File: src/rtl/spi_slv_pkg.sv
// Shared types and helpers for the SPI slave responder.
package spi_slv_pkg;

  // Frame state: waiting for slave select, or exchanging words.
  typedef enum logic {
    StIdle,
    StShift
  } state_e;

  // Mode configuration captured at the start of each frame.
  typedef struct packed {
    logic cpol;
    logic cpha;
    logic lsb_first;
  } cfg_t;

  // Depth of the optional receive FIFO.
  localparam int unsigned RxFifoDepth = 4;

  // Leading edge leaves the idle level, trailing edge returns to it.
  function automatic logic sample_edge(cfg_t cfg, logic rise, logic fall);
    logic lead;
    logic trail;
    lead  = cfg.cpol ? fall : rise;
    trail = cfg.cpol ? rise : fall;
    return cfg.cpha ? trail : lead;
  endfunction

  function automatic logic shift_edge(cfg_t cfg, logic rise, logic fall);
    logic lead;
    logic trail;
    lead  = cfg.cpol ? fall : rise;
    trail = cfg.cpol ? rise : fall;
    return cfg.cpha ? lead : trail;
  endfunction

endpackage

File: src/rtl/spi_slv_sync.sv
// Two-flop synchroniser with a third flop for edge detection, one lane per bit.
module spi_slv_sync #(
  parameter int unsigned      Width    = 1,
  parameter logic [Width-1:0] ResetVal = '0
) (
  input  logic             clk_i,
  input  logic             rst_i,
  input  logic [Width-1:0] d_i,
  output logic [Width-1:0] q_o,
  output logic [Width-1:0] rise_o,
  output logic [Width-1:0] fall_o
);

  logic [Width-1:0] meta_q;
  logic [Width-1:0] sync_q;
  logic [Width-1:0] prev_q;

  // Synchronise the asynchronous pins and keep one cycle of history.
  always_ff @(posedge clk_i or posedge rst_i) begin
    if (rst_i) begin
      meta_q <= ResetVal;
      sync_q <= ResetVal;
      prev_q <= ResetVal;
    end else begin
      meta_q <= d_i;
      sync_q <= meta_q;
      prev_q <= sync_q;
    end
  end

  assign q_o    = sync_q;
  assign rise_o = sync_q & ~prev_q;
  assign fall_o = ~sync_q & prev_q;

endmodule

File: src/rtl/spi_slave_responder.sv
// SPI slave responder: synchronised full-duplex shift engine for all four
// CPOL/CPHA modes, a TX holding register and a valid/ready RX output.
// Define SPI_SLV_RX_FIFO_EN to replace the single RX register with a small FIFO.
module spi_slave_responder
  import spi_slv_pkg::*;
#(
  parameter int unsigned       DATA_W     = 8,
  parameter logic [DATA_W-1:0] DUMMY_WORD = '1
) (
  input  logic              pclk,
  input  logic              p_reset,
  input  logic              cfg_cpol,
  input  logic              cfg_cpha,
  input  logic              cfg_lsb_first,
  input  logic              sclk_in,
  input  logic              n_ss_in,
  input  logic              si,
  output logic              so,
  output logic              n_so_en,
  input  logic [DATA_W-1:0] tx_data,
  input  logic              tx_valid,
  output logic              tx_ready,
  output logic [DATA_W-1:0] rx_data,
  output logic              rx_valid,
  input  logic              rx_ready,
  output logic              overrun,
  output logic              underrun,
  output logic              busy
);

  localparam int unsigned     CntW    = (DATA_W > 1) ? $clog2(DATA_W) : 1;
  localparam logic [CntW-1:0] LastBit = CntW'(DATA_W - 1);

  function automatic logic first_bit(logic [DATA_W-1:0] w, logic lsb);
    return lsb ? w[0] : w[DATA_W-1];
  endfunction

  function automatic logic [DATA_W-1:0] shift_out(logic [DATA_W-1:0] w, logic lsb);
    return lsb ? (w >> 1) : (w << 1);
  endfunction

  function automatic logic [DATA_W-1:0] shift_in(logic [DATA_W-1:0] w, logic b, logic lsb);
    return lsb ? {b, w[DATA_W-1:1]} : {w[DATA_W-2:0], b};
  endfunction

  // Pin vector: {sclk, n_ss, si}; n_ss resets high so reset never looks like a frame start.
  logic [2:0] pins_s, pins_rise, pins_fall;

  spi_slv_sync #(
    .Width   (3),
    .ResetVal(3'b010)
  ) u_sync (
    .clk_i (pclk),
    .rst_i (p_reset),
    .d_i   ({sclk_in, n_ss_in, si}),
    .q_o   (pins_s),
    .rise_o(pins_rise),
    .fall_o(pins_fall)
  );

  logic sclk_rise, sclk_fall, ss_rise, ss_fall, si_s;
  logic unused_pins;
  assign sclk_rise   = pins_rise[2];
  assign sclk_fall   = pins_fall[2];
  assign ss_rise     = pins_rise[1];
  assign ss_fall     = pins_fall[1];
  assign si_s        = pins_s[0];
  assign unused_pins = ^{pins_s[2:1], pins_rise[0], pins_fall[0]};

  state_e            state_q;
  cfg_t              cfg_q;
  logic [CntW-1:0]   bit_cnt_q;
  logic [DATA_W-1:0] tx_sr_q;
  logic [DATA_W-1:0] rx_sr_q;
  logic              so_q, n_so_en_q, busy_q, underrun_q, dummy_pend_q;
  logic [DATA_W-1:0] tx_hold_q;
  logic              tx_full_q;

  cfg_t              cfg_in, load_cfg;
  logic              frame_start, in_shift, sample_evt, shift_evt, word_done, word_load;
  logic [DATA_W-1:0] load_word, tx_sr_load, rx_sr_d;
  logic              so_load;

  // Decode synchronised pin events into frame/bit events and the next word to load.
  always_comb begin
    cfg_in      = '{cpol: cfg_cpol, cpha: cfg_cpha, lsb_first: cfg_lsb_first};
    frame_start = (state_q == StIdle) && ss_fall;
    in_shift    = (state_q == StShift) && !ss_rise;
    sample_evt  = in_shift && sample_edge(cfg_q, sclk_rise, sclk_fall);
    // With CPHA=0 the first bit was presented at load, so the trailing edge
    // that follows a word load must not advance the shifter.
    shift_evt   = in_shift && shift_edge(cfg_q, sclk_rise, sclk_fall) &&
                  (cfg_q.cpha || (bit_cnt_q != '0));
    word_done   = sample_evt && (bit_cnt_q == LastBit);
    word_load   = frame_start || word_done;
    load_cfg    = frame_start ? cfg_in : cfg_q;
    load_word   = tx_full_q ? tx_hold_q : DUMMY_WORD;
    so_load     = first_bit(load_word, load_cfg.lsb_first);
    tx_sr_load  = load_cfg.cpha ? load_word : shift_out(load_word, load_cfg.lsb_first);
    rx_sr_d     = shift_in(rx_sr_q, si_s, cfg_q.lsb_first);
  end

  // Frame FSM and shift engine with registered MISO, enable, busy and underrun.
  always_ff @(posedge pclk or posedge p_reset) begin
    if (p_reset) begin
      state_q      <= StIdle;
      cfg_q        <= '0;
      bit_cnt_q    <= '0;
      tx_sr_q      <= '0;
      rx_sr_q      <= '0;
      so_q         <= 1'b0;
      n_so_en_q    <= 1'b1;
      busy_q       <= 1'b0;
      underrun_q   <= 1'b0;
      dummy_pend_q <= 1'b0;
    end else begin
      underrun_q <= 1'b0;
      unique case (state_q)
        StIdle: begin
          if (ss_fall) begin
            state_q      <= StShift;
            cfg_q        <= cfg_in;
            n_so_en_q    <= 1'b0;
            busy_q       <= 1'b1;
            bit_cnt_q    <= '0;
            tx_sr_q      <= tx_sr_load;
            underrun_q   <= !tx_full_q;
            dummy_pend_q <= 1'b0;
            if (!cfg_in.cpha) so_q <= so_load;
          end
        end
        StShift: begin
          if (ss_rise) begin
            state_q      <= StIdle;
            n_so_en_q    <= 1'b1;
            busy_q       <= 1'b0;
            bit_cnt_q    <= '0;
            dummy_pend_q <= 1'b0;
          end else if (sample_evt) begin
            rx_sr_q <= rx_sr_d;
            // A dummy reloaded at word end only counts once the master clocks it.
            if ((bit_cnt_q == '0) && dummy_pend_q) begin
              underrun_q   <= 1'b1;
              dummy_pend_q <= 1'b0;
            end
            if (word_done) begin
              bit_cnt_q    <= '0;
              tx_sr_q      <= tx_sr_load;
              dummy_pend_q <= !tx_full_q;
              if (!cfg_q.cpha) so_q <= so_load;
            end else begin
              bit_cnt_q <= bit_cnt_q + CntW'(1);
            end
          end else if (shift_evt) begin
            so_q    <= first_bit(tx_sr_q, cfg_q.lsb_first);
            tx_sr_q <= shift_out(tx_sr_q, cfg_q.lsb_first);
          end
        end
      endcase
    end
  end

  // TX holding register: filled by a valid/ready handshake, emptied at each word load.
  always_ff @(posedge pclk or posedge p_reset) begin
    if (p_reset) begin
      tx_hold_q <= '0;
      tx_full_q <= 1'b0;
    end else begin
      if (word_load && tx_full_q) begin
        tx_full_q <= 1'b0;
      end else if (tx_valid && !tx_full_q) begin
        tx_hold_q <= tx_data;
        tx_full_q <= 1'b1;
      end
    end
  end

  assign so       = so_q;
  assign n_so_en  = n_so_en_q;
  assign busy     = busy_q;
  assign underrun = underrun_q;
  assign tx_ready = !tx_full_q;

`ifdef SPI_SLV_RX_FIFO_EN
  localparam int unsigned      PtrW     = $clog2(RxFifoDepth);
  localparam logic [PtrW:0]    FifoFull = (PtrW + 1)'(RxFifoDepth);

  logic [DATA_W-1:0] fifo_q [RxFifoDepth];
  logic [PtrW-1:0]   wr_ptr_q, rd_ptr_q;
  logic [PtrW:0]     count_q;
  logic              overrun_q;
  logic              pop, push_ok;

  assign pop     = (count_q != '0) && rx_ready;
  assign push_ok = word_done && ((count_q != FifoFull) || pop);

  // RX FIFO: a push into a full FIFO is dropped unless a pop frees a slot that cycle.
  always_ff @(posedge pclk or posedge p_reset) begin
    if (p_reset) begin
      for (int i = 0; i < int'(RxFifoDepth); i++) fifo_q[i] <= '0;
      wr_ptr_q  <= '0;
      rd_ptr_q  <= '0;
      count_q   <= '0;
      overrun_q <= 1'b0;
    end else begin
      overrun_q <= word_done && !push_ok;
      if (push_ok) begin
        fifo_q[wr_ptr_q] <= rx_sr_d;
        wr_ptr_q         <= wr_ptr_q + PtrW'(1);
      end
      if (pop) rd_ptr_q <= rd_ptr_q + PtrW'(1);
      if (push_ok && !pop) begin
        count_q <= count_q + (PtrW + 1)'(1);
      end else if (!push_ok && pop) begin
        count_q <= count_q - (PtrW + 1)'(1);
      end
    end
  end

  assign rx_data  = fifo_q[rd_ptr_q];
  assign rx_valid = (count_q != '0);
  assign overrun  = overrun_q;
`else
  logic [DATA_W-1:0] rx_data_q;
  logic              rx_valid_q, overrun_q;

  // Single RX register: a push that finds an unconsumed word is dropped.
  always_ff @(posedge pclk or posedge p_reset) begin
    if (p_reset) begin
      rx_data_q  <= '0;
      rx_valid_q <= 1'b0;
      overrun_q  <= 1'b0;
    end else begin
      overrun_q <= 1'b0;
      if (word_done) begin
        if (!rx_valid_q || rx_ready) begin
          rx_data_q  <= rx_sr_d;
          rx_valid_q <= 1'b1;
        end else begin
          overrun_q <= 1'b1;
        end
      end else if (rx_valid_q && rx_ready) begin
        rx_valid_q <= 1'b0;
      end
    end
  end

  assign rx_data  = rx_data_q;
  assign rx_valid = rx_valid_q;
  assign overrun  = overrun_q;
`endif

endmodule

File: config.mk
export PLATFORM = asap7
export DESIGN_NAME = spi_slave_responder
export DESIGN_NICKNAME = d
export VERILOG_FILES = /design/src/rtl/spi_slv_pkg.sv /design/src/rtl/spi_slv_sync.sv /design/src/rtl/spi_slave_responder.sv
export SDC_FILE = /design/constraint.sdc
export NUM_CORES = 1
export LEC_CHECK = 0
export BUFFER_PORTS_ARGS = -buffer_cell BUFx2_ASAP7_75t_R
export CAP_MARGIN = 20
export CORE_UTILIZATION = 55
export CORNER = WC
export CTS_CLUSTER_SIZE = 8
export DETAILED_ROUTE_END_ITERATION = 12
export HOLD_SLACK_MARGIN = 8.0
export PLACE_DENSITY = 0.73
export SLEW_MARGIN = 30
export SYNTH_ARGS = -nofsm -noshare
export SYNTH_HDL_FRONTEND = slang
export SYNTH_SLANG_ARGS = --single-unit
File: constraint.sdc
# times in ps, capacitances in fF
create_clock -name pclk -period 490 [get_ports pclk]
set_input_delay 24.5 -clock pclk [delete_from_list [all_inputs] [get_ports pclk]]
set_output_delay 24.5 -clock pclk [all_outputs]
set_load 3 [all_outputs]
File: asap7_excerpts/config.mk
# Excerpt of asap7/config.mk
# The design's config.mk overrides what is set with ?=.
export DONT_USE_CELLS          = *x1p*_ASAP7* *xp*_ASAP7*
export DONT_USE_CELLS          += SDF* ICG*
export MIN_ROUTING_LAYER       ?= M2
export MIN_CLK_ROUTING_LAYER   ?= M4
export MAX_ROUTING_LAYER       ?= M7
File: asap7_excerpts/tech.lef
# Excerpt of asap7/lef/asap7_tech_1x_201209.lef
LAYER M2
  TYPE ROUTING ;
  DIRECTION HORIZONTAL ;
  WIDTH 0.018 ;
  PITCH 0.045 0.036 ;
END M2
LAYER M3
  TYPE ROUTING ;
  DIRECTION VERTICAL ;
  PITCH 0.036 ;
  WIDTH 0.018 ;
END M3
LAYER M4
  TYPE ROUTING ;
  DIRECTION HORIZONTAL ;
  PITCH 0.048 ;
  WIDTH 0.024 ;
END M4
LAYER M5
  TYPE ROUTING ;
  DIRECTION VERTICAL ;
  PITCH 0.048 ;
  WIDTH 0.024 ;
END M5
LAYER M6
  TYPE ROUTING ;
  DIRECTION HORIZONTAL ;
  PITCH 0.064 ;
  WIDTH 0.032 ;
END M6
LAYER M7
  TYPE ROUTING ;
  DIRECTION VERTICAL ;
  PITCH 0.064 ;
  WIDTH 0.032 ;
  TYPE ROUTING ;
  DIRECTION VERTICAL ;
END M7
# Excerpt of asap7/lef/asap7sc7p5t_28_R_1x_220121a.lef
SITE asap7sc7p5t
  CLASS CORE ;
  SIZE 0.054 BY 0.270 ;
END asap7sc7p5t
File: asap7_excerpts/setRC.tcl
# Excerpt of asap7/setRC.tcl
# Resistance in kohm and capacitance in fF, per um of wire. Final timing uses extracted values instead.
set_layer_rc -layer M2 -resistance 4.62311E-02 -capacitance 1.84542E-01
set_layer_rc -layer M3 -resistance 3.63251E-02 -capacitance 1.53955E-01
set_layer_rc -layer M4 -resistance 2.03083E-02 -capacitance 1.89434E-01
set_layer_rc -layer M5 -resistance 1.93005E-02 -capacitance 1.71593E-01
set_layer_rc -layer M6 -resistance 1.18619E-02 -capacitance 1.76146E-01
set_layer_rc -layer M7 -resistance 1.25311E-02 -capacitance 1.47030E-01
set_wire_rc -signal -resistance 3.23151E-02 -capacitance 1.73323E-01
set_wire_rc -clock -resistance 5.13971E-02 -capacitance 1.44549E-01
File: asap7_excerpts/cells.lib
/* Parts of the Liberty data used for synthesis and timing (excerpt, values as in the source). It
   holds, for a selection of cell families, the type with the most total area after synthesis of run
   1. Some cells of the worst setup path after synthesis of run 1 are included. Some of that path's
   arcs have their delay table, with only the index points near the path's slews and loads. Where
   several tables fit an arc's edges, the slowest sets its delay; tables that set no delay on this
   path are left out. Units and nominal conditions, the same in each file, are given once. Other
   cells, attributes and tables are omitted. */
/* asap7/lib/NLDM/asap7sc7p5t_AO_RVT_SS_nldm_211120.lib.gz */
library (asap7sc7p5t_AO_RVT_SS_nldm_211120) {
  delay_model : table_lookup;
  capacitive_load_unit (1,ff);
  leakage_power_unit : "1pW";
  time_unit : "1ps";
  voltage_unit : "1V";
  nom_temperature : 100;
  nom_voltage : 0.63;
  operating_conditions (PVT_0P63V_100C) {
    process : 1;
    temperature : 100;
    voltage : 0.63;
  }
  lu_table_template (delay_template_7x7_x1) {
    variable_1 : input_net_transition;
    variable_2 : total_output_net_capacitance;
  }
  cell (AO21x1_ASAP7_75t_R) {
    area : 0.08748;
    leakage_power () {
      value : 1595.57;
    }
    pin (Y) {
      direction : output;
      function : "(A1 * A2) + (B)";
    }
    pin (A1) {
      direction : input;
      capacitance : 0.514506;
      rise_capacitance : 0.514506;
      fall_capacitance : 0.50706;
    }
    pin (A2) {
      direction : input;
      capacitance : 0.528252;
      rise_capacitance : 0.528014;
      fall_capacitance : 0.528252;
    }
    pin (B) {
      direction : input;
      capacitance : 0.529141;
      rise_capacitance : 0.525341;
      fall_capacitance : 0.529141;
    }
  }
  cell (AOI22x1_ASAP7_75t_R) {
    area : 0.1458;
    pin (Y) {
      direction : output;
      function : "(!A1 * !B1) + (!A1 * !B2) + (!A2 * !B1) + (!A2 * !B2)";
      timing () {
        related_pin : "B1";
        timing_sense : negative_unate;
        timing_type : combinational;
        when : "(!A1 * A2 * B2)";
        cell_rise (delay_template_7x7_x1) {
          index_1 ("20, 40");
          index_2 ("0.72, 1.44, 2.88");
          values ( \
            "22.141, 26.7896, 35.9567", \
            "26.8379, 31.8662, 41.0859" \
          );
        }
      }
    }
    pin (A1) {
      direction : input;
      capacitance : 0.987656;
      rise_capacitance : 0.987656;
      fall_capacitance : 0.974567;
    }
    pin (A2) {
      direction : input;
      capacitance : 1.12209;
      rise_capacitance : 1.12209;
      fall_capacitance : 1.12164;
    }
    pin (B1) {
      direction : input;
      capacitance : 0.901128;
      rise_capacitance : 0.901128;
      fall_capacitance : 0.89825;
    }
    pin (B2) {
      direction : input;
      capacitance : 1.03835;
      rise_capacitance : 1.02874;
      fall_capacitance : 1.03835;
    }
  }
}
/* asap7/lib/NLDM/asap7sc7p5t_INVBUF_RVT_SS_nldm_220122.lib.gz */
library (asap7sc7p5t_INVBUF_RVT_SS_nldm_211120) {
  lu_table_template (delay_template_7x7_x1) {
    variable_1 : input_net_transition;
    variable_2 : total_output_net_capacitance;
  }
  cell (BUFx6f_ASAP7_75t_R) {
    area : 0.1458;
    pin (Y) {
      direction : output;
      function : "A";
      timing () {
        related_pin : "A";
        timing_sense : positive_unate;
        timing_type : combinational;
        cell_fall (delay_template_7x7_x1) {
          index_1 ("5, 10, 20, 40");
          index_2 ("2.88, 5.76, 11.52");
          values ( \
            "23.4347, 26.8166, 32.4494", \
            "25.3251, 28.6431, 34.2268", \
            "28.8082, 32.1925, 37.8381", \
            "35.6888, 39.0962, 44.7122" \
          );
        }
      }
    }
    pin (A) {
      direction : input;
      capacitance : 1.11924;
      rise_capacitance : 1.11924;
      fall_capacitance : 1.11802;
    }
  }
}
/* asap7/lib/NLDM/asap7sc7p5t_OA_RVT_SS_nldm_211120.lib.gz */
library (asap7sc7p5t_OA_RVT_SS_nldm_211120) {
  cell (OA21x2_ASAP7_75t_R) {
    area : 0.10206;
    leakage_power () {
      value : 2495.68;
    }
    pin (Y) {
      direction : output;
      function : "(A1 * B) + (A2 * B)";
    }
    pin (A1) {
      direction : input;
      capacitance : 0.513005;
      rise_capacitance : 0.508331;
      fall_capacitance : 0.513005;
    }
    pin (A2) {
      direction : input;
      capacitance : 0.542924;
      rise_capacitance : 0.542924;
      fall_capacitance : 0.542145;
    }
    pin (B) {
      direction : input;
      capacitance : 0.531608;
      rise_capacitance : 0.531608;
      fall_capacitance : 0.525547;
    }
  }
}
/* asap7/lib/NLDM/asap7sc7p5t_SEQ_RVT_SS_nldm_220123.lib */
library (asap7sc7p5t_SEQ_RVT_SS_nldm_220123) {
  lu_table_template (delay_template_7x7) {
    variable_1 : input_net_transition;
    variable_2 : total_output_net_capacitance;
  }
  cell (DFFASRHQNx1_ASAP7_75t_R) {
    area : 0.37908;
    leakage_power () {
      value : 4004.39;
    }
    pin (QN) {
      direction : output;
      function : "IQN";
      timing () {
        related_pin : "CLK";
        timing_sense : non_unate;
        timing_type : rising_edge;
        cell_fall (delay_template_7x7) {
          index_1 ("5, 10");
          index_2 ("2.88, 5.76, 11.52");
          values ( \
            "103.894, 124.444, 157.11", \
            "105.75, 126.286, 158.988" \
          );
        }
      }
    }
    pin (CLK) {
      direction : input;
      capacitance : 0.433982;
      rise_capacitance : 0.433982;
      fall_capacitance : 0.433396;
    }
    pin (D) {
      direction : input;
      capacitance : 0.527811;
      rise_capacitance : 0.527811;
      fall_capacitance : 0.521693;
    }
    pin (RESETN) {
      direction : input;
      capacitance : 0.704025;
      rise_capacitance : 0.704025;
      fall_capacitance : 0.701066;
    }
    pin (SETN) {
      direction : input;
      capacitance : 1.02641;
      rise_capacitance : 1.02641;
      fall_capacitance : 1.0259;
    }
    ff (IQN,IQNN) {
      clear : "!SETN";
      clocked_on : "CLK";
      next_state : "!D";
      preset : "!RESETN";
    }
  }
}
/* asap7/lib/NLDM/asap7sc7p5t_SIMPLE_RVT_SS_nldm_211120.lib.gz */
library (asap7sc7p5t_SIMPLE_RVT_SS_nldm_211120) {
  lu_table_template (delay_template_7x7_x1) {
    variable_1 : input_net_transition;
    variable_2 : total_output_net_capacitance;
  }
  cell (XOR2x2_ASAP7_75t_R) {
    area : 0.16038;
    pin (Y) {
      direction : output;
      function : "(A * !B) + (!A * B)";
      timing () {
        related_pin : "A";
        timing_sense : positive_unate;
        timing_type : combinational;
        when : "!B";
        cell_fall (delay_template_7x7_x1) {
          index_1 ("40, 80, 160");
          index_2 ("1.44, 2.88, 5.76");
          values ( \
            "50.4115, 55.9178, 64.9187", \
            "61.8452, 67.5368, 76.4102", \
            "77.5574, 83.5765, 93.1046" \
          );
        }
      }
    }
    pin (A) {
      direction : input;
      capacitance : 0.847255;
      rise_capacitance : 0.783507;
      fall_capacitance : 0.847255;
    }
    pin (B) {
      direction : input;
      capacitance : 0.901156;
      rise_capacitance : 0.901156;
      fall_capacitance : 0.893152;
    }
  }
}
Use of the excerpt's cells after synthesis of run 1

Cells by type:

| cell type                     | number | area of all instances (sq um) |
|---|---|---|
| DFFASRHQNx1                   | 55     | 20.849 |
| AO21x1                        | 33     | 2.887 |
| OA21x2                        | 27     | 2.756 |
| AOI22x1                       | 8      | 1.166 |
| BUFx6f                        | 5      | 0.729 |
| XOR2x2                        | 1      | 0.160 |
| types not in the excerpt (28) | 186    | 16.957 |
| total                         | 315    | 45.504 |

Worst setup path after synthesis of run 1, arc by arc

Ideal clock, no wire load.

Path type: register to register
Launch clock arrival: 0.0 ps

Arcs:

| cell type   | arc     | edge in and out | input slew (ps) | fanout | load capacitance (fF) | cell delay (ps) |
|---|---|---|---|---|---|---|
| DFFASRHQNx1 | CLK->QN | rise->fall      | 0.0             | 5      | 3.67                  | 107.7 |
| XOR2x2      | A->Y    | fall->fall      | 67.5            | 2      | 1.58                  | 58.8 |
| OR3x1       | C->Y    | fall->fall      | 20.7            | 4      | 2.54                  | 58.8 |
| AO32x1      | A2->Y   | fall->fall      | 37.6            | 2      | 1.62                  | 56.4 |
| BUFx6f      | A->Y    | fall->fall      | 27.5            | 10     | 5.48                  | 34.4 |
| BUFx6f      | A->Y    | fall->fall      | 16.8            | 10     | 7.56                  | 32.8 |
| AO221x1     | C->Y    | fall->fall      | 20.0            | 1      | 0.90                  | 49.3 |
| AOI22x1     | B1->Y   | fall->rise      | 21.3            | 1      | 0.53                  | 21.2 |

Data arrival time: 419.4 ps
Data required time: 450.1 ps
Path slack: 30.6 ps

==> results of run 1 <==
report_power, final:
group	switching, uW	internal, uW	leakage [uW]	total, uW
Clock	34.9	17.8	0.0132	52.7
Combinational	78.2	91.1	0.352	170
Sequential	27.5	134	0.141	161
critical path: stages (launching register included):
cell and delay (ps):
DFFASRHQNx1 114, XOR2x2 54, OR3x1 50, BUFx2 38
NAND2x1 36, AND4x1 51, BUFx3 53, AO21x1 38
area by class of cell:
cell class / instances / area (um2)
Inverter: 48 / 2.14
Multi-Input combinational cell: 192 / 20.5
Timing Repair Buffer: 98 / 7.28
Tap cell: 66 / 1.92
Clock buffer: 6 / 0.569
Tie cell: 55 / 2.41
Fill cell: 401 / 24.4
Sequential cell: 55 / 20.8
Clock inverter: 2 / 0.233
cells in the final DEF, fill, tap and decap left out, types with 2 or more instances in the layout:
master / count
OAI21x1: 6
NAND3x1: 3
OA21x2: 27
AND2x2: 12
NOR2x1: 10
INVx2: 3
OR2x2: 3
AND3x1: 4
AO21x1: 32
OA211x2: 9
BUFx2: 100
AOI21x1: 4
AO221x1: 9
INVx6: 2
OR3x1: 10
AOI211x1: 10
AOI22x1: 8
AO21x2: 3
TIEHIx1: 55
DFFASRHQNx1: 55
AO32x1: 2
OR4x1: 2
NAND2x1: 29
INVx1: 45
state kept, by name, indices dropped and copies added, names as in the netlist:
register and cells:
rx_valid 1, state_q 1, u_sync.prev_q 2, overrun 1
tx_full_q 1, bit_cnt_q 3, busy 1, tx_hold_q 8
tx_sr_q 8, rx_sr_q 8, rx_data 8, so 1
underrun 1, cfg_q 3, u_sync.meta_q 3, n_so_en 1
dummy_pend_q 1, u_sync.q_o 3
per-stage QoR:
step	hold slack (ps)	instance area, um2	instances
6_report	20.0	55.9	522
3_3_place_gp	31.5	51.5	465
5_1_grt	13.9	55.9	522
2_1_floorplan	5.64	47.9	369
3_5_place_dp	31.4	51.5	465
4_1_cts	9.31	55.7	519
path summary, 6_finish.rpt:
check                                 start             to  slack, ps  cells after the start
max in group asynchronous           p_reset     rx_data[7]        307                      5
setup reg to reg                   cfg_q[1]     rx_data[6]         23                      7
setup / recovery                   cfg_q[1]     rx_data[6]         23                      7
hold / removal                      p_reset        overrun         20                      4
min in group pclk             cfg_lsb_first       cfg_q[0]         20                      3
hold reg to reg            u_sync.meta_q[2]  u_sync.q_o[2]         66                      1
layer usage:
metal / wire (um) / vias up / track usage
M2: 287 / 1748 / 0.171
M1: - / 1292 / -
M4: 64 / 17 / 0.0237
M6: 0 / 0 / 0
M3: 420 / 148 / 0.181
M5: 18 / 0 / 0.0174
M7: 0 / - / 0
cells in the mapped netlist, drive strengths merged, types with 6 or more instances:
cell / count / area share
AND2: 12 / 0.023
AO21: 35 / 0.068
AO221: 9 / 0.029
AOI211: 10 / 0.038
AOI22: 8 / 0.026
BUF: 19 / 0.044
DFFASRHQN: 55 / 0.46
INV: 48 / 0.047
NAND2: 30 / 0.059
NOR2: 11 / 0.022
OA21: 27 / 0.061
OA211: 9 / 0.023
OAI21: 6 / 0.015
OR3: 10 / 0.019
logic make-up (layout without fill, tap and decap cells):
family / after synthesis / after routing / share of synthesized area
AO/OA/AOI/OAI: 113 / 113 / 0.286
flip-flops: 55 / 55 / 0.458
AND/OR/NAND/NOR: 77 / 77 / 0.158
buffers and inverters: 67 / 154 / 0.0904
adder cells (fa/ha/maj): 1 / 1 / 0.00288
XOR/XNOR: 1 / 1 / 0.00352
other: 1 / 55 / 0.000961
repair_timing:
action                                  CTS  global route
endpoints found under the setup margin    8             8
setup buffers                             0             1
hold endpoints to repair                 44             2
gates resized for setup                   1             1
hold buffers                             46             2
==> flow_metrics.env, run 1 <==
export IMPL_outcome="completed"
export IMPL_routed_wl_um=790
export IMPL_syn_area_um2=45.5
export IMPL_ir_drop_uv=2790
export IMPL_ys_flop_type="DFFASRHQNx1"
export IMPL_cp_end_kind="register"
export IMPL_routedWlPerCell_um=1.51
export IMPL_h_tree_depth=2
export IMPL_fin_crit_ps=467
export IMPL_grt_max_degree=30
export IMPL_diodes=0
export IMPL_post_route_util=0.696
export IMPL_ys_types=34
export IMPL_synth_seq_cells=55
export IMPL_root_buffer="BUFx2"
export IMPL_async_flop_share=1.00
export IMPL_worstPathArrival_ps=531
export IMPL_crit_type="reg2reg"
export IMPL_core_um2=80.4
export IMPL_clock_sinks=55
export IMPL_hpwl_um=571
export IMPL_critPathLaunchType="register"
export IMPL_ioPinCount=33
export IMPL_p_leak_uw=0.506
export IMPL_cts_buffers=5
export IMPL_ys_warn_count=1
export IMPL_min_path_type="in2async"
export IMPL_period_share=0.952
export IMPL_clk_latency_ps=91
export IMPL_synth_avg_cell_area_um2=0.144
export IMPL_die_h_um=11.1
export IMPL_pre_cts_slack_ps=14.0
export IMPL_io_buffer_count=32
export IMPL_grt_pass1_vias=3044
export IMPL_grt_pass1_wl_um=1330
export IMPL_hold_violations=0
export IMPL_fin_worst_skew_ps=12.3
export IMPL_cp_max_fo=16
export IMPL_powerDensity_nw_per_um2=6860
export IMPL_drive_above_1_share=0.371
export IMPL_rows=33
export IMPL_cts_tree="done"
export IMPL_overflow=0
export IMPL_die_w_um=11.1
export IMPL_ant_nets=0
export IMPL_finalWorstSetupSlack_ps=23.3
export IMPL_cts_max_path_buffers=2
export IMPL_dieArea_um2=123
export IMPL_syn_to_final_growth_pct=22.9
export IMPL_via_per_inst=6.14
export IMPL_worst_pin_slew_ps=217
export IMPL_clk_pin_slew_ps=84
export IMPL_totalPowerFinal_uw=384
export IMPL_drc=0
export IMPL_start_util=0.566
export IMPL_final_nets=473
export IMPL_vias=3205
export IMPL_dr_pass1_iters=2
export IMPL_max_freq_mhz=2140
export IMPL_maxCapViolations=0
export IMPL_relSlewSlack=0.321
export IMPL_rsz0062_at_grt="false"
export IMPL_first_iter_violations=61
export IMPL_grt_total_usage=0.0812
export IMPL_maxSlewViolCount=0
export IMPL_gp_congestion=0.540
export IMPL_tns_ps=0
export IMPL_synth_cells=315
export IMPL_synth_seq_area_share=0.458
export IMPL_worst_ep_required_time_ps=554
export IMPL_finalSetupViolCount=0
Power figures use the tool's default switching activity.
==> inputs of run 2 (changes only) <==
--- a/config.mk
+++ b/config.mk
@@ -13,6 +13,7 @@
 export DETAILED_ROUTE_END_ITERATION = 12
 export HOLD_SLACK_MARGIN = 8.0
 export PLACE_DENSITY = 0.73
+export REMOVE_ABC_BUFFERS = 1
 export SLEW_MARGIN = 30
 export SYNTH_ARGS = -nofsm -noshare
 export SYNTH_HDL_FRONTEND = slang
==> flow_metrics.env, run 2 (synthesized netlist as in run 1, its figures left out) <==
export IMPL_grt_pass1_vias=3092
export IMPL_fin_crit_ps=474
export IMPL_final_cell_mix="BUFx2 (98), DFFASRHQNx1 (55), TIEHIx1 (55), INVx1 (45), AO21x1 (32)"
export IMPL_slowest_delay_ps=134
export IMPL_cts_buffers=5
export IMPL_worst_pin_slew_ps=122
export IMPL_cp_end_kind="register"
export IMPL_final_common_cell="BUFx2"
export IMPL_placedCellCount=464
export IMPL_drc=0
export IMPL_finalSetupViolCount=0
export IMPL_period_share=0.968
export IMPL_start_util=0.566
export IMPL_vias=3286
export IMPL_tns_ps=0
export IMPL_io_buffer_count=32
export IMPL_root_buffer="BUFx2"
export IMPL_hpwl_um=557
export IMPL_path_cells="BUFx2 -> AO21x1 -> AOI211x1 -> OR2x2 -> BUFx2 -> AOI211x1 -> AOI22x1"
export IMPL_timing_hold_ws_ps=11.8
export IMPL_via_per_inst=6.26
export IMPL_p_leak_uw=0.520
export IMPL_min_path_type="in2reg"
export IMPL_outcome="completed"
export IMPL_powerDensity_nw_per_um2=6740
export IMPL_first_iter_violations=72
export IMPL_die_w_um=11.1
export IMPL_clk_latency_ps=91
export IMPL_fin_worst_skew_ps=11.3
export IMPL_maxCapViolations=0
export IMPL_syn_to_final_growth_pct=24.3
export IMPL_cts_tree="done"
export IMPL_totalPowerFinal_uw=381
export IMPL_grt_pass1_wl_um=1350
export IMPL_clock_sinks=55
export IMPL_grt_max_degree=48
export IMPL_worstPathArrival_ps=534
export IMPL_final_nets=476
export IMPL_grt_total_usage=0.0827
export IMPL_maxSlewViolCount=0
export IMPL_gp_congestion=0.557
export IMPL_core_um2=80.4
export IMPL_rows=33
export IMPL_cp_top_family="compound AO/OA/AOI/OAI gates"
export IMPL_drive_above_1_share=0.373
export IMPL_cp_max_fo=8
export IMPL_critPathLaunchType="register"
export IMPL_relSlewSlack=0.620
export IMPL_cts_max_path_buffers=2
export IMPL_hold_violations=0
export IMPL_die_h_um=11.1
export IMPL_crit_path_top_delay_cell="DFFASRHQNx1"
export IMPL_h_tree_depth=2
export IMPL_clk_pin_slew_ps=83
export IMPL_finalNonFillerCells=525
export IMPL_ioPinCount=33
export IMPL_dr_pass1_iters=4
export IMPL_overflow=0
export IMPL_routedWlPerCell_um=1.51
export IMPL_dieArea_um2=123
export IMPL_max_freq_mhz=2110
export IMPL_path_buf_inv=2
export IMPL_routed_wl_um=795
export IMPL_ant_nets=0
export IMPL_worst_ep_required_time_ps=550
export IMPL_ir_drop_uv=2250
export IMPL_diodes=0
export IMPL_crit_type="reg2reg"
export IMPL_rsz0062_at_grt="false"
==> run 2: cell types whose count changed in the layout (fill, tap and decap cells not counted), sizes merged <==
| cell | before | now |
|---|---|---|
| BUF | 104 | 106 |
| INV | 50 | 51 |
==> run 2: worst register-to-register path, stage delays in order (launching register included) <==
cell and delay (ps):
DFFASRHQNx1 134, BUFx2 59, AO21x1 62, AOI211x1 36, OR2x2 40, BUFx2 49
AOI211x1 32, AOI22x1 28
==> run 2: worst paths after layout <==
kind,from,to,slack [ps],cells after the start
worst min-delay path,cfg_cpol,cfg_q[2],12,4
min in group asynchronous,p_reset,tx_sr_q[4],29,6
max in group asynchronous,p_reset,cfg_q[1],324,8
worst min register to register,u_sync.meta_q[1],u_sync.q_o[1],64,1
worst max-delay path,state_q,tx_sr_q[4],16,7
worst max register to register,state_q,tx_sr_q[4],16,7
==> run 2: report_power, final <==
group	switching, uW	internal [uW]	leakage, uW
Combinational	79.0	93.4	0.369
Clock	35.3	11.8	0.00966
Sequential	27.5	134	0.141
Total	142	239	0.520
==> run 2: layout make-up <==
type / count / area (um2)
clock inverters: 3 / 0.292
tie cells: 55 / 2.41
repair buffers: 101 / 8.06
clock buffers: 5 / 0.365
fillers: 451 / 23.8
multi-input cells: 192 / 20.5
inverters: 48 / 2.16
flip-flops and latches: 55 / 20.8
well taps: 66 / 1.92
==> run 2: metal layers <==
metal / up-vias / track usage / wire [um]
M7: - / 0 / 0
M4: 22 / 0.0227 / 69
M2: 1786 / 0.184 / 293
M6: 0 / 0 / 0
M5: 0 / 0.0201 / 22
M3: 180 / 0.175 / 409
M1: 1298 / - / -
==> run 2: metrics by stage <==
| stage | util | instance area, um2 | setup slack, ps |
|---|---|---|---|
| detailed placement | 0.641 | 51.5 | 26.6 |
| global route | 0.704 | 56.6 | 1.55 |
| global placement | 0.641 | 51.5 | 31.1 |
| floorplan | - | 45.9 | -53.3 |
| finish | 0.704 | 56.6 | 15.8 |
| CTS | 0.690 | 55.4 | 10.2 |
==> run 2: timing repair <==
action,4_1_cts,5_1_grt
setup buffers,0,1
endpoints found under the setup margin,0,8
hold buffers,45,3
endpoints found under the hold margin,59,7
gates resized for setup,0,1
